$ cat src/rtl/uart_pkg.sv
// Shared definitions for the UART transmit path: default byte width and the
// frame-request sequencer state encoding.
package uart_pkg;

  localparam int unsigned DataWDefault = 8;

  typedef enum logic [1:0] {
    IDLE,
    REQ,
    WAIT_SHIFT,
    WAIT_DONE
  } tx_fifo_state_t;

endpackage

$ cat src/rtl/uart_fifo_mem.sv
// Synchronous FIFO storage with wrap-bit pointers and full/empty flags.
// Pointer outputs exist only when UART_TX_FIFO_STATUS_EN is defined.
module uart_fifo_mem #(
  parameter int unsigned DATA_W = 8,
  parameter int unsigned DEPTH  = 8,
  localparam int unsigned ADDR_W = $clog2(DEPTH)
) (
  input  logic              clk_i,
  input  logic              rst_ni,
  input  logic              wr_en_i,
  input  logic [DATA_W-1:0] wr_data_i,
  input  logic              rd_en_i,
  output logic [DATA_W-1:0] rd_data_o,
  output logic              full_o,
  output logic              empty_o
`ifdef UART_TX_FIFO_STATUS_EN
  ,
  output logic [ADDR_W:0]   wr_ptr_o,
  output logic [ADDR_W:0]   rd_ptr_o
`endif
);

  localparam logic [ADDR_W:0] PtrOne = {{ADDR_W{1'b0}}, 1'b1};

  logic [DATA_W-1:0] mem_q [DEPTH];
  logic [ADDR_W:0]   wr_ptr_q, wr_ptr_d;
  logic [ADDR_W:0]   rd_ptr_q, rd_ptr_d;
  logic              wr_fire, rd_fire;

  // Full is judged on the pre-pop state, so a write while full is dropped
  // even if a pop happens on the same edge.
  assign empty_o   = (wr_ptr_q == rd_ptr_q);
  assign full_o    = (wr_ptr_q[ADDR_W] != rd_ptr_q[ADDR_W]) &&
                     (wr_ptr_q[ADDR_W-1:0] == rd_ptr_q[ADDR_W-1:0]);
  assign wr_fire   = wr_en_i & ~full_o;
  assign rd_fire   = rd_en_i & ~empty_o;
  assign rd_data_o = mem_q[rd_ptr_q[ADDR_W-1:0]];

  always_comb begin
    wr_ptr_d = wr_ptr_q;
    rd_ptr_d = rd_ptr_q;
    if (wr_fire) wr_ptr_d = wr_ptr_q + PtrOne;
    if (rd_fire) rd_ptr_d = rd_ptr_q + PtrOne;
  end

  always_ff @(posedge clk_i or negedge rst_ni) begin
    if (!rst_ni) begin
      wr_ptr_q <= '0;
      rd_ptr_q <= '0;
    end else begin
      wr_ptr_q <= wr_ptr_d;
      rd_ptr_q <= rd_ptr_d;
    end
  end

  always_ff @(posedge clk_i) begin
    if (wr_fire) mem_q[wr_ptr_q[ADDR_W-1:0]] <= wr_data_i;
  end

`ifdef UART_TX_FIFO_STATUS_EN
  assign wr_ptr_o = wr_ptr_q;
  assign rd_ptr_o = rd_ptr_q;
`endif

endmodule

$ cat src/rtl/uart_tx_fifo.sv
// Byte FIFO plus frame-request sequencer feeding the UART TX PISO controller.
// Define UART_TX_FIFO_STATUS_EN to add the level and sticky overflow outputs.
module uart_tx_fifo
  import uart_pkg::*;
#(
  parameter int unsigned DATA_W = DataWDefault,
  parameter int unsigned DEPTH  = 8,
  localparam int unsigned ADDR_W = $clog2(DEPTH)
) (
  input  logic              baud_clk,
  input  logic              rst_n,
  input  logic              wr_en,
  input  logic [DATA_W-1:0] wr_data,
  output logic              full,
  output logic              empty,
  input  logic              load,
  input  logic              shift,
  output logic              send,
  output logic [DATA_W-1:0] tx_data
`ifdef UART_TX_FIFO_STATUS_EN
  ,
  output logic [ADDR_W:0]   level,
  output logic              overflow
`endif
);

  tx_fifo_state_t state_q, state_d;
  logic           send_q, send_d;
  logic           pop;

`ifdef UART_TX_FIFO_STATUS_EN
  logic [ADDR_W:0] wr_ptr, rd_ptr;
  logic            overflow_q, overflow_d;
`endif

  uart_fifo_mem #(
    .DATA_W (DATA_W),
    .DEPTH  (DEPTH)
  ) u_mem (
    .clk_i     (baud_clk),
    .rst_ni    (rst_n),
    .wr_en_i   (wr_en),
    .wr_data_i (wr_data),
    .rd_en_i   (pop),
    .rd_data_o (tx_data),
    .full_o    (full),
    .empty_o   (empty)
`ifdef UART_TX_FIFO_STATUS_EN
    ,
    .wr_ptr_o  (wr_ptr),
    .rd_ptr_o  (rd_ptr)
`endif
  );

  // Only REQ consumes load, so a late or repeated load cannot double-pop.
  always_comb begin
    state_d = state_q;
    send_d  = send_q;
    pop     = 1'b0;
    case (state_q)
      IDLE: begin
        if (!empty) begin
          state_d = REQ;
          send_d  = 1'b1;
        end
      end
      REQ: begin
        if (load) begin
          pop     = 1'b1;
          send_d  = 1'b0;
          state_d = WAIT_SHIFT;
        end
      end
      WAIT_SHIFT: if (shift) state_d = WAIT_DONE;
      WAIT_DONE:  if (!shift) state_d = IDLE;
      default: begin
        state_d = IDLE;
        send_d  = 1'b0;
      end
    endcase
  end

  always_ff @(posedge baud_clk or negedge rst_n) begin
    if (!rst_n) begin
      state_q <= IDLE;
      send_q  <= 1'b0;
    end else begin
      state_q <= state_d;
      send_q  <= send_d;
    end
  end

  assign send = send_q;

`ifdef UART_TX_FIFO_STATUS_EN
  assign overflow_d = overflow_q | (wr_en & full);

  always_ff @(posedge baud_clk or negedge rst_n) begin
    if (!rst_n) overflow_q <= 1'b0;
    else        overflow_q <= overflow_d;
  end

  assign level    = wr_ptr - rd_ptr;
  assign overflow = overflow_q;
`endif

endmodule

$ cat config.mk
export PLATFORM = asap7
export DESIGN_NAME = uart_tx_fifo
export DESIGN_NICKNAME = d
export VERILOG_FILES = /design/src/rtl/uart_pkg.sv /design/src/rtl/uart_fifo_mem.sv /design/src/rtl/uart_tx_fifo.sv
export SDC_FILE = /design/constraint.sdc
export NUM_CORES = 1
export LEC_CHECK = 0
export BUFFER_PORTS_ARGS = -buffer_cell BUFx2_ASAP7_75t_R
export CAP_MARGIN = 10
export CELL_PAD_IN_SITES_DETAIL_PLACEMENT = 1
export CELL_PAD_IN_SITES_GLOBAL_PLACEMENT = 2
export CORE_UTILIZATION = 40
export CORNER = BC
export DETAILED_ROUTE_END_ITERATION = 12
export PLACE_DENSITY_LB_ADDON = 0.1
export SETUP_SLACK_MARGIN = 2.0
export SLEW_MARGIN = 20
export SYNTH_ARGS = -nofsm -noshare
export SYNTH_HDL_FRONTEND = slang
export SYNTH_SLANG_ARGS = --single-unit
$ cat constraint.sdc
# times in ps, capacitances in fF
create_clock -name baud_clk -period 260 [get_ports baud_clk]
set_clock_uncertainty 20 [all_clocks]
set_input_delay 0 -clock baud_clk [delete_from_list [all_inputs] [get_ports baud_clk]]
set_output_delay 0 -clock baud_clk [all_outputs]
set_load 0.5 [all_outputs]
* After elaboration in Yosys (flattened, before gate mapping)
Memories as Yosys holds them, arrays and structs flattened. Cells that the tools add are included.
Storage, ports and cells: flip-flop bits (word level) 11, bits in writable memories 64, bits of input ports 13, output and inout port bits 11, logic and storage cells 38, memories kept 1
Memories:
- u_mem.mem_q | depth 8, width 8, rd ports 1, clocked after Yosys merged registers in 0, write ports 1, line uart_fifo_mem.sv:25 | logic [DATA_W-1:0] mem_q [DEPTH];
Operators by class: add/sub/neg operators 2, equality and inequality tests 10, multiplexer cells 12, bitwise logic cells 4, reduce and logical (&&, ||, !) cells 5
Operator list (number):
- 4-bit by 1-bit adder with 4-bit output, second input constant | 2
- 2-bit 2-to-1 mux | 4
- 2-bit inequality test, second input constant | 4
- 2-bit case mux with 4 select lines | 1
- 1-bit 2-to-1 mux | 6
- 2-bit == test, second input constant | 2
- 4-bit == test | 1
- 4-bit AND reduction | 1
- 3-bit == test | 1
- 3-bit AND reduction | 1
- 1-bit AND | 2
- 2-bit by 1-bit == test with 1-bit output, second input constant | 1
- 2-bit logical NOT | 1
- 1-bit NOT | 2
- 1-bit case mux with 2 select lines | 1
- 2-bit nonzero test | 1
- 1-bit logical AND | 1
- 1-bit inequality test | 1

* Longest topological paths before layout
Gate-level depths: netlist of the first run.
depth in word-level cells 6, mapped depth 7, depth with buffers taken out 4

* Cells and area by module
A second synthesis of the first run with hierarchy kept.
Unflattened totals: cells, all modules 457, area, all modules 56.556 µm²
By module, submodules not included:
- uart_fifo_mem | instances 1, cells an instance 441, area an instance 54.340 µm², sequential area each 21.695 µm²
- uart_tx_fifo | instances 1, cells an instance 16, area an instance 2.216 µm², sequential area each 1.137 µm²

* Worst setup path before layout of the first run
OpenSTA, ideal clock, no wires.
path kind register to register, start point reg u_mem.wr_ptr_q[1], end point mem u_mem.mem_q[6][7], library setup time 15.0 ps, arrival 172.8 ps, required time 225.0 ps, path slack 52.2 ps, stages on the path, launching flop included 7, buffers on the path 2, clock period less this slack 207.8 ps, cell sequence DFFASRHQNx1 -> BUFx6f -> XOR2x1 -> OR4x2 -> BUFx4f -> NAND2x2 -> AO21x2
Between the ends: word-level cells in the longest chain between the ends 6
Ends and longest elaborated chain:
- from (decl) | line uart_fifo_mem.sv:26 | logic [ADDR_W:0] wr_ptr_q, wr_ptr_d;
- from (signal assigned) | line uart_fifo_mem.sv:51 | wr_ptr_q <= wr_ptr_d;
- 3-bit == test | line uart_fifo_mem.sv:34 | (wr_ptr_q[ADDR_W-1:0] == rd_ptr_q[ADDR_W-1:0]);
- 1-bit logical AND | line uart_fifo_mem.sv:33 | assign full_o = (wr_ptr_q[ADDR_W] != rd_ptr_q[ADDR_W]) &&
- 1-bit NOT | line uart_fifo_mem.sv:35 | assign wr_fire = wr_en_i & ~full_o;
- 1-bit AND | line uart_fifo_mem.sv:35
- 1-bit 2-to-1 mux | line uart_fifo_mem.sv:57 | if (wr_fire) mem_q[wr_ptr_q[ADDR_W-1:0]] <= wr_data_i;
- 1-bit 2-to-1 mux (not written as such) | line uart_fifo_mem.sv:57
- to (decl) | line uart_fifo_mem.sv:25
Parallel ways exist; a longest one is shown, timed or not.

* Worst setup path in the final report of the first run
start point reg u_mem.rd_ptr_q[1], end point mem u_mem.mem_q[5][2]
Between the ends: word-level cells in the longest chain between the ends 6
Ends and longest elaborated chain:
- from (decl) | line uart_fifo_mem.sv:27 | logic [ADDR_W:0] rd_ptr_q, rd_ptr_d;
- from (signal assigned) | line uart_fifo_mem.sv:52 | rd_ptr_q <= rd_ptr_d;
- 3-bit == test | line uart_fifo_mem.sv:34
- 1-bit logical AND | line uart_fifo_mem.sv:33
- 1-bit NOT | line uart_fifo_mem.sv:35
- 1-bit AND | line uart_fifo_mem.sv:35
- 1-bit 2-to-1 mux | line uart_fifo_mem.sv:57
- 1-bit 2-to-1 mux (not written as such) | line uart_fifo_mem.sv:57
No other way between the ends.

==> results.tsv, run 1 <==
metric	value	unit
Ys Warns	1	
setup repair after global routing missed its margin	yes	
Multi-input gate area	26.4	sq um
first-pass iteration count of the detailed router	3	
Arrival @ worst endpoint	283	ps
worst skew pair latency	48	ps
Critical Path Slowest Stage Cell	DFFASRHQNx1	
Worst R2R Setup Slack	-2	ps
Fin. Hold Viols	0	
maxcap violations	0	
Placed Area	58.3	sq um
CP Class	reg2reg	
crit path launch type	flip-flop	
CTS tree	done	
Worst EP required	281	ps
Synth Instances	451	
crit path cell chain	BUFx3 > XOR2x1 > OR4x2 > BUFx10 > NAND2x2 > AO21x1 > BUFx2	
pre-CTS setup slack	26.4	ps
Rows	43	
FF-to-FF End	u_mem.mem_q[5][2]	
most frequent cells in the layout	94 x BUFx2, 70 x INVx1, 67 x AND3x1	
Synth area leader	DFFHQNx1	
core area	137	sq um
pin count of the biggest net entering global routing	51	
Initial Util	0.411	
n_diodes	0	
Total Power	2.73	mW
crit path capture type	flip-flop	
Fillers	973	
fin nets	555	
number of global-route vias before repair	3956	
Remaining DRCs	0	
commonest non-fill, non-tap cell in the layout	BUFx2	
synth-to-layout area growth	17.1	%
total CTS buffers	9	
num ports	24	
failing checks	setup timing	
status	finished with violations	
die width	13.9	microns
Most used DFF post-synth	DFFHQNx1	
#FFs+latches synth	75	
post-route cell area	66.1	sq um
height of the die	13.9	microns
Die Area	193	sq um
synthesized cell area	56.5	sq um
Detailed Place HPWL	906	microns
pwr dens	41200	nW/um^2
CTS H-tree depth	3	
Worst-Margin Slew	66.9	ps
share of cells above drive strength 1	0.402	
slowest cell delay on critical path	57	ps
count of buffers from port buffering	23	
Max-slew headroom	0.791	
GP Congestion	0.551	
WL M3	658	microns
vias	4176	
maximum clock rate	3.81	GHz
Async SR Flop Fraction	0.147	
Total GRT Usage	0.0898	
overall routed net length	1420	microns
worst vdd ir	8.81	mV
hold_sp	load	
sink of the worst hold path	state_q[1]	
clk slew on worst S/H paths	19	ps
Sink Count	75	
first-pass GRT wire length	2130	microns
crit-path max FO	33	
WP buf/inv	3	
Reg2Reg Launch Point	u_mem.rd_ptr_q[1]	
Longest Clk Path Bufs	2	
routed wl M4	95	microns
Final WS setup	-2.30	ps
sequential cell area	22.8	sq um
length in cells of the worst reg-to-reg path	7	
period utilisation layout	1.01	
leakage power	40.1	nW
clock root buffer	BUFx4	
M2 WL	635	microns
HP Class	in2reg	
final setup fails	4	
Syn Area/Cell	0.125	sq um
distinct cell type count after synthesis	31	
CP delay by family, top	simple AND/OR/NAND/NOR gates	
starting DRC count in detailed routing	85	
Max Slew Vio Count	0	
min cycle time layout	262	ps
Vias per Instance	6.60	
post-DR wirelength/cell	2.24	microns
post-synth top area share	0.330	
hold depth	7	
Setup Total Neg Slack	-7.21	ps
ranking of synthesized cells by area	DFFHQNx1 33%, AND3x1 10%, DFFASRHQNx1 7.4%	
number of antenna-violating nets in the routed design	0	
sequential-to-total area share from yosys stat	0.404	
grt ovf	0	
flip-flops by register name, indices dropped and copies added (netlist names):
register and cells:
u_mem.mem_q 64, u_mem.rd_ptr_q 4, u_mem.wr_ptr_q 4, state_q 2, send 1
report_power, final:
group	switching (mW)	internal (mW)	leakage [nW]	total, mW
logic	0.668	0.780	27.2	1.45
registers	0.135	0.806	11.4	0.941
clock network	0.162	0.175	1.60	0.337
total	0.966	1.76	40.1	2.73
metrics by stage:
stage,hold WS [ps],utilization,cells
2_1_floorplan,-36.9,-,461
3_3_place_gp,-15.7,0.424,542
3_5_place_dp,-15.8,0.424,542
4_1_cts,0.0223,0.476,627
5_1_grt,2.65,0.482,633
6_report,2.29,0.482,633
worst reg2reg max path, stage delays in order (launching register included):
cell and delay [ps]:
DFFASRHQNx1 57, BUFx3 22, XOR2x1 17, OR4x2 38, BUFx10 25, NAND2x2 44, AO21x1 19, BUFx2 13
Yosys cell counts, drive strengths merged, types with 2 or more instances:
| master | count |
|---|---|
| AND3 | 67 |
| AND4 | 8 |
| AO21 | 76 |
| AOI21 | 5 |
| BUF | 39 |
| DFFASRHQN | 11 |
| DFFHQN | 64 |
| INV | 72 |
| NAND2 | 34 |
| NOR2 | 10 |
| OA21 | 9 |
| OA211 | 24 |
| OAI21 | 2 |
| OR3 | 10 |
| OR4 | 2 |
| XNOR2 | 8 |
| XOR2 | 5 |
worst max-delay path by stage:
| stage | from | to | slack [ps] | cells past startpoint |
|---|---|---|---|---|
| after global placement | u_mem.wr_ptr_q[3] | u_mem.mem_q[5][7] | 29 | 5 |
| after global routing | u_mem.rd_ptr_q[1] | u_mem.mem_q[5][2] | -0.2 | 7 |
| after CTS | u_mem.rd_ptr_q[1] | tx_data[7] | 3 | 6 |
| after floorplan | u_mem.wr_ptr_q[1] | u_mem.mem_q[6][7] | 52 | 6 |
| after detailed placement | u_mem.wr_ptr_q[3] | u_mem.mem_q[7][2] | 26 | 5 |
| final | u_mem.rd_ptr_q[1] | u_mem.mem_q[5][2] | -2 | 7 |
metal layers:
| layer | global-route usage | vias up | part of all wire |
|---|---|---|---|
| M2 | 0.228 | 2295 | 0.45 |
| M7 | 0 | - | 0 |
| M1 | - | 1655 | - |
| M3 | 0.165 | 200 | 0.46 |
| M6 | 0 | 0 | 0 |
| M5 | 0.0268 | 0 | 0.021 |
| M4 | 0.0203 | 26 | 0.067 |
cells by family after synthesis:
logic type / share of synthesized area
and+or+nand+nor: 0.218
AOI/OAI and AO/OA: 0.213
buffers and inverters: 0.127
DFF: 0.404
xor gates and xnor gates: 0.0377
other: 0.000775
layout make-up:
cell class,instances,share of cell area
multi-input combinational,264,0.400
sequential,75,0.345
timing repair buffer,109,0.132
inverter,72,0.0485
tap,86,0.0379
clock buffer,13,0.0262
tie,11,0.00728
clock inverter,3,0.00331
what timing repair did:
item                                    in CTS  in global routing
pin swaps                                    0                  3
hold buffers                                69                  0
endpoints found under the hold margin       85                  0
gates cloned                                 0                  2
setup buffers                                0                  4
gates resized for setup                      4                  9
endpoints found under the setup margin       8                  8
(Power assumes the default switching activity.)
==> run 2, diff against run 1 <==
Settings changed: PLACE_DENSITY_LB_ADDON 0.1 to 0.2.
==> run 2 against run 1 <==
- sequential share of layout area is 0.35 points higher
- design area down 0.99%
- critical path depth unchanged
- the run now ends clean
- clock power down 19%
- largest cell class unchanged
- worst hold slack improved by 1.3 ps
- setup slack better by 7.1 ps
- clock-buffer cell count fell by 1
- register-to-register slack improved by 7 ps
==> results.tsv, run 2 (synthesis gave the netlist of run 1 again) <==
metric	value	unit
status	complete, no violations	
CTS tree	done	
crit path cell chain	BUFx3 > XOR2x1 > OR4x2 > BUFx10 > NAND2x2 > AO21x1 > BUFx2	
Detailed Place HPWL	870	microns
Die Area	193	sq um
Fin. Hold Viols	0	
M2 WL	592	microns
height of the die	13.9	microns
Rows	43	
GR Util M4	0.0193	
first-pass iteration count of the detailed router	4	
crit-path max FO	45	
number of antenna-violating nets in the routed design	0	
synth-to-layout area growth	15.9	%
Max-slew headroom	0.786	
routed wl M4	71	microns
max reg flops	64	
grt ovf	0	
starting DRC count in detailed routing	93	
die width	13.9	microns
WL M3	646	microns
num ports	24	
pwr dens	40500	nW/um^2
Critical Path Slowest Stage Cell	DFFASRHQNx1	
Worst path depth	7	
Arrival @ worst endpoint	276	ps
clock root buffer	BUFx4	
count of buffers from port buffering	23	
CP Launch Point	u_mem.rd_ptr_q[1]	
FF-to-FF End	u_mem.mem_q[6][5]	
Placed Area	58.2	sq um
M3 Usage GRT	0.165	
worst skew pair latency	47	ps
crit path capture type	flip-flop	
Fillers	945	
fin nets	549	
worst setup path endpoint	u_mem.mem_q[6][5]	
number of global-route vias before repair	3933	
slowest cell delay on critical path	52	ps
post-route cell area	65.5	sq um
setup repair after global routing missed its margin	yes	
n_diodes	0	
most frequent cells in the layout	91 x BUFx2, 70 x INVx1, 67 x AND3x1	
overall routed net length	1340	microns
CP delay by family, top	simple AND/OR/NAND/NOR gates	
Worst R2R Setup Slack	5	ps
Vias per Instance	6.66	
pin count of the biggest net entering global routing	51	
gr busiest metal	M2	
vias	4178	
total CTS buffers	9	
maxcap violations	0	
worst vdd ir	9.10	mV
commonest non-fill, non-tap cell in the layout	BUFx2	
period utilisation layout	0.982	
maximum clock rate	3.92	GHz
min cycle time layout	255	ps
Total GRT Usage	0.0857	
GP Congestion	0.562	
length in cells of the worst reg-to-reg path	7	
M2 usage	0.207	
core area	137	sq um
placed insts	541	
share of cells above drive strength 1	0.396	
WP buf/inv	3	
Max Slew Vio Count	0	
Reg2Reg Launch Point	u_mem.rd_ptr_q[1]	
Setup Total Neg Slack	0	ps
post-DR wirelength/cell	2.14	microns
Initial Util	0.411	
Worst EP required	280	ps
HP Class	in2reg	
Remaining DRCs	0	
crit path launch type	flip-flop	
Sink Count	75	
CTS H-tree depth	3	
first-pass GRT wire length	2030	microns
leakage power	39.3	nW
final setup fails	0	
CP Class	reg2reg	
Longest Clk Path Bufs	2	
post-route insts no fill	627	
Worst-Margin Slew	68.5	ps
clk slew on worst S/H paths	18	ps
==> run 2: changes by cell type in the layout (fill, tap and decap cells not counted), moves of 2 or more <==
cell,delta
BUFx3,-4
BUFx2,-3
BUFx12,-2
BUFx4f,+2
==> run 2: routing by layer <==
layer,share of wire,up-vias
M5,0.022,0
M7,0,-
M6,0,0
M1,-,1642
M3,0.48,171
M2,0.44,2338
M4,0.053,27
==> run 2: how the worst min path moves through the flow <==
stage / depth (start not counted) / endpoint / start / slack, ps
after global routing: 6 / u_mem.mem_q[0][0] / wr_data[0] / 2
after CTS: 7 / state_q[1] / load / 0.01
final: 6 / u_mem.mem_q[0][0] / wr_data[0] / 4
after detailed placement: 1 / u_mem.wr_ptr_q[0] / rst_n / -15
after floorplan: 0 / send / rst_n / -37
after global placement: 1 / u_mem.wr_ptr_q[0] / rst_n / -16
==> run 2: layout make-up <==
cell class	count	area, sq um	area share
Timing Repair Buffer	103	8.51	0.130
Tap cell	86	2.51	0.0383
Multi-Input combinational cell	264	26.4	0.404
Tie cell	11	0.481	0.00735
Inverter	72	3.18	0.0486
Clock inverter	4	0.292	0.00445
Sequential cell	75	22.8	0.349
Clock buffer	12	1.22	0.0187
==> run 2: per-stage QoR <==
stage / hold WS, ps / power (mW) / utilization / setup WS, ps
5_1_grt: 1.71 / 2.74 / 0.477 / 1.63
3_3_place_gp: -15.5 / 2.26 / 0.424 / 29.6
2_1_floorplan: -36.9 / 2.15 / - / 52.2
3_5_place_dp: -15.3 / 2.27 / 0.424 / 30.4
6_report: 3.58 / 2.65 / 0.477 / 4.80
4_1_cts: 0.0109 / 2.60 / 0.471 / 3.09
==> run 2: power by group <==
| group | internal (mW) | total (mW) | leakage [nW] | switching (mW) |
|---|---|---|---|---|
| Clock | 0.114 | 0.272 | 1.10 | 0.158 |
| Sequential | 0.806 | 0.925 | 11.4 | 0.119 |
| Combinational | 0.780 | 1.45 | 26.8 | 0.671 |
==> run 2: worst min-delay path, stage by stage <==
cell and delay [ps]:
BUFx2 10, BUFx2 12, BUFx2 12, BUFx2 21
AND3x1 14, AO21x2 14
==> run 2: timing repair <==
item                                    CTS  global route
gates cloned                              0             1
setup buffers                             0             2
resized for setup                         5            10
endpoints found under the setup margin    8             8
hold buffers                             67             0
hold endpoints to repair                 85             0
pin swaps                                 0             3
==> run 3, diff against run 2 <==
Settings changed: ABC_AREA from default to 1, CORE_UTILIZATION 40 to 36.
Clock period 260 ps to 216 ps, I/O delays scaled along.
==> run 3 against run 2 <==
- first-iteration DRC count shrank 41%
- maximum frequency rose by 9.6%
- largest power group unchanged
- area after synthesis rose by 5.9%
- the run now ends with setup timing unresolved
- utilization is 1.2 points higher
- register-to-register slack lost 22 ps
- flip-flop and latch count did not move
- global-route usage is 0.35 points lower
==> results.tsv, run 3 <==
metric	value	unit
HP Class	in2reg	
min cycle time layout	233	ps
Worst-Margin Slew	46.8	ps
synthesized cell area	59.8	sq um
sink of the worst hold path	u_mem.mem_q[7][7]	
CP delay by family, top	buffers and inverters	
post-DR wirelength/cell	2.04	microns
leakage power	47.3	nW
setup repair after global routing missed its margin	yes	
core area	163	sq um
crit path cell chain	BUFx3 > BUFx6f > XNOR2x2 > NAND2x2 > OAI21x1 > BUFx6f > BUFx24 > OR3x1 > NAND2x1	
maxcap violations	0	
max reg flops	64	
n_diodes	0	
#FFs+latches synth	75	
Most used DFF post-synth	DFFHQNx1	
hold depth	8	
Die Area	222	sq um
Vias per Instance	6.30	
height of the die	14.9	microns
Reg2Reg Launch Point	u_mem.rd_ptr_q[0]	
Synth top cells by count	89 x INVx1, 82 x OAI21x1, 71 x NAND2x1	
length in cells of the worst reg-to-reg path	9	
CTS H-tree depth	3	
period utilisation layout	1.08	
Worst EP required	236	ps
Final WS setup	-16.8	ps
worst skew pair latency	48	ps
num ports	24	
post-synth top area share	0.312	
count leader, synth	INVx1	
vias	4592	
sequential-to-total area share from yosys stat	0.382	
slowest cell delay on critical path	47	ps
Detailed Place HPWL	906	microns
Async SR Flop Fraction	0.147	
Worst R2R Setup Slack	-17	ps
starting DRC count in detailed routing	55	
crit path capture type	flip-flop	
hold_sp	wr_data[7]	
final setup fails	79	
pin count of the biggest net entering global routing	24	
Syn Area/Cell	0.123	sq um
Synth area leader	DFFHQNx1	
status	finished with violations	
distinct cell type count after synthesis	24	
Arrival @ worst endpoint	253	ps
clock root buffer	BUFx4	
commonest non-fill, non-tap cell in the layout	INVx1	
total CTS buffers	9	
Max-slew headroom	0.854	
share of cells above drive strength 1	0.331	
number of global-route vias before repair	4463	
pre-CTS setup slack	-0.220	ps
Rows	47	
most frequent cells in the layout	85 x INVx1, 82 x OAI21x1, 77 x BUFx2	
Total GRT Usage	0.0822	
Remaining DRCs	0	
count of buffers from port buffering	23	
WP buf/inv	4	
Setup Total Neg Slack	-834	ps
failing checks	setup timing	
grt ovf	0	
fin nets	643	
crit path launch type	flip-flop	
Sink Count	75	
overall routed net length	1480	microns
Longest Clk Path Bufs	2	
Initial Util	0.367	
ranking of synthesized cells by area	DFFHQNx1 31%, OAI21x1 16%, NAND2x1 10%	
number of antenna-violating nets in the routed design	0	
worst vdd ir	10.4	mV
post-route insts no fill	729	
Max Slew Vio Count	0	
pwr dens	50000	nW/um^2
CP most frequent cell	BUFx6f	
placed insts	618	
CP Class	reg2reg	
GP Congestion	0.531	
Fin. Hold Viols	0	
Ys Warns	1	
Synth Instances	487	
synth-to-layout area growth	33.3	%
maximum clock rate	4.30	GHz
first-pass iteration count of the detailed router	4	
crit-path max FO	6	
FF-to-FF End	u_mem.mem_q[5][4]	
clk slew on worst S/H paths	19	ps
first-pass GRT wire length	2280	microns
CTS tree	done	
Critical Path Slowest Stage Cell	DFFASRHQNx1	
die width	14.9	microns
==> run 3: cell count changes after synthesis, sizes merged, moves of 4 or more <==
cell and delta:
AND3 -66, AND4 -8, AO21 -52, AO221 +4, AOI221 +8, BUF -11, INV +17, NAND2 +38
OA21 +6, OA211 -24, OAI21 +80, OR3 +40
==> run 3: worst min-delay path, cell delays in order <==
cell and delay, ps:
BUFx2 10, BUFx2 12, BUFx2 12, BUFx2 12
BUFx2 12, BUFx2 13, NAND2x1 9, OAI21x1 5
==> run 3: kinds of logic (layout without fill, tap and decap cells) <==
kind of cell,after synthesis,after routing,synth area share
AOI/OAI and AO/OA,145,145,0.283
and+or+nand+nor,138,138,0.204
buffers and inverters,117,255,0.101
DFF,75,75,0.382
xor gates and xnor gates,11,11,0.0295
other,1,11,0.000731
==> run 3: worst max path at each step <==
stage                                 start                 to  slack, ps  cells after the start
after global routing      u_mem.rd_ptr_q[0]  u_mem.mem_q[5][4]        -23                      9
after detailed placement  u_mem.wr_ptr_q[2]  u_mem.mem_q[0][0]       -0.2                      7
final                     u_mem.rd_ptr_q[0]  u_mem.mem_q[5][4]        -17                      9
after global placement    u_mem.rd_ptr_q[0]  u_mem.mem_q[4][4]          1                      7
after floorplan           u_mem.wr_ptr_q[1]  u_mem.mem_q[7][6]         -2                      8
after CTS                 u_mem.rd_ptr_q[0]         tx_data[0]        -14                      8
==> run 3: per-stage QoR <==
| step | util | power [mW] | area, sq um | hold WS (ps) |
|---|---|---|---|---|
| after floorplan | - | 2.68 | 60.8 | -36.9 |
| after global placement | 0.407 | 3.05 | 66.4 | -15.4 |
| after detailed placement | 0.407 | 3.07 | 66.4 | -15.5 |
| after CTS | 0.476 | 3.89 | 77.6 | 2.05 |
| after global routing | 0.489 | 4.14 | 79.8 | 2.85 |
| final | 0.489 | 3.99 | 79.8 | 4.20 |
==> run 3: cell type report <==
class                           instances  area, sq um
Timing Repair Buffer                  150         15.6
Fill cell                            1125         83.3
Multi-Input combinational cell        294         31.3
Inverter                               89         4.02
Sequential cell                        75         22.8
Clock inverter                          2        0.146
Tie cell                               11        0.481
Tap cell                               94         2.74
Clock buffer                           14         2.70
==> run 3: timing repair <==
item	in CTS	in global routing
hold buffers	61	0
endpoints found under the setup margin	9	80
pin swaps	15	20
gates resized for setup	43	20
hold endpoints to repair	86	0
setup buffers	18	7
gates cloned	5	5
==> run 3: where the power goes <==
group          switching (mW)  leakage (nW)  internal [mW]
registers               0.119          11.4          0.978
logic                    1.21          33.3           1.12
clock network           0.207          2.61          0.350
total                    1.54          47.3           2.45
==> run 3: layer usage <==
layer  part of all wire  global-route usage  wire (microns)  vias up
M4                0.060              0.0204              89       27
M7                    0                   0               0        -
M3                 0.50               0.164             738      138
M5                0.019              0.0242              28        0
M6                    0                   0               0        0
M1                    -                   -               -     1848
M2                 0.42               0.190             628     2579
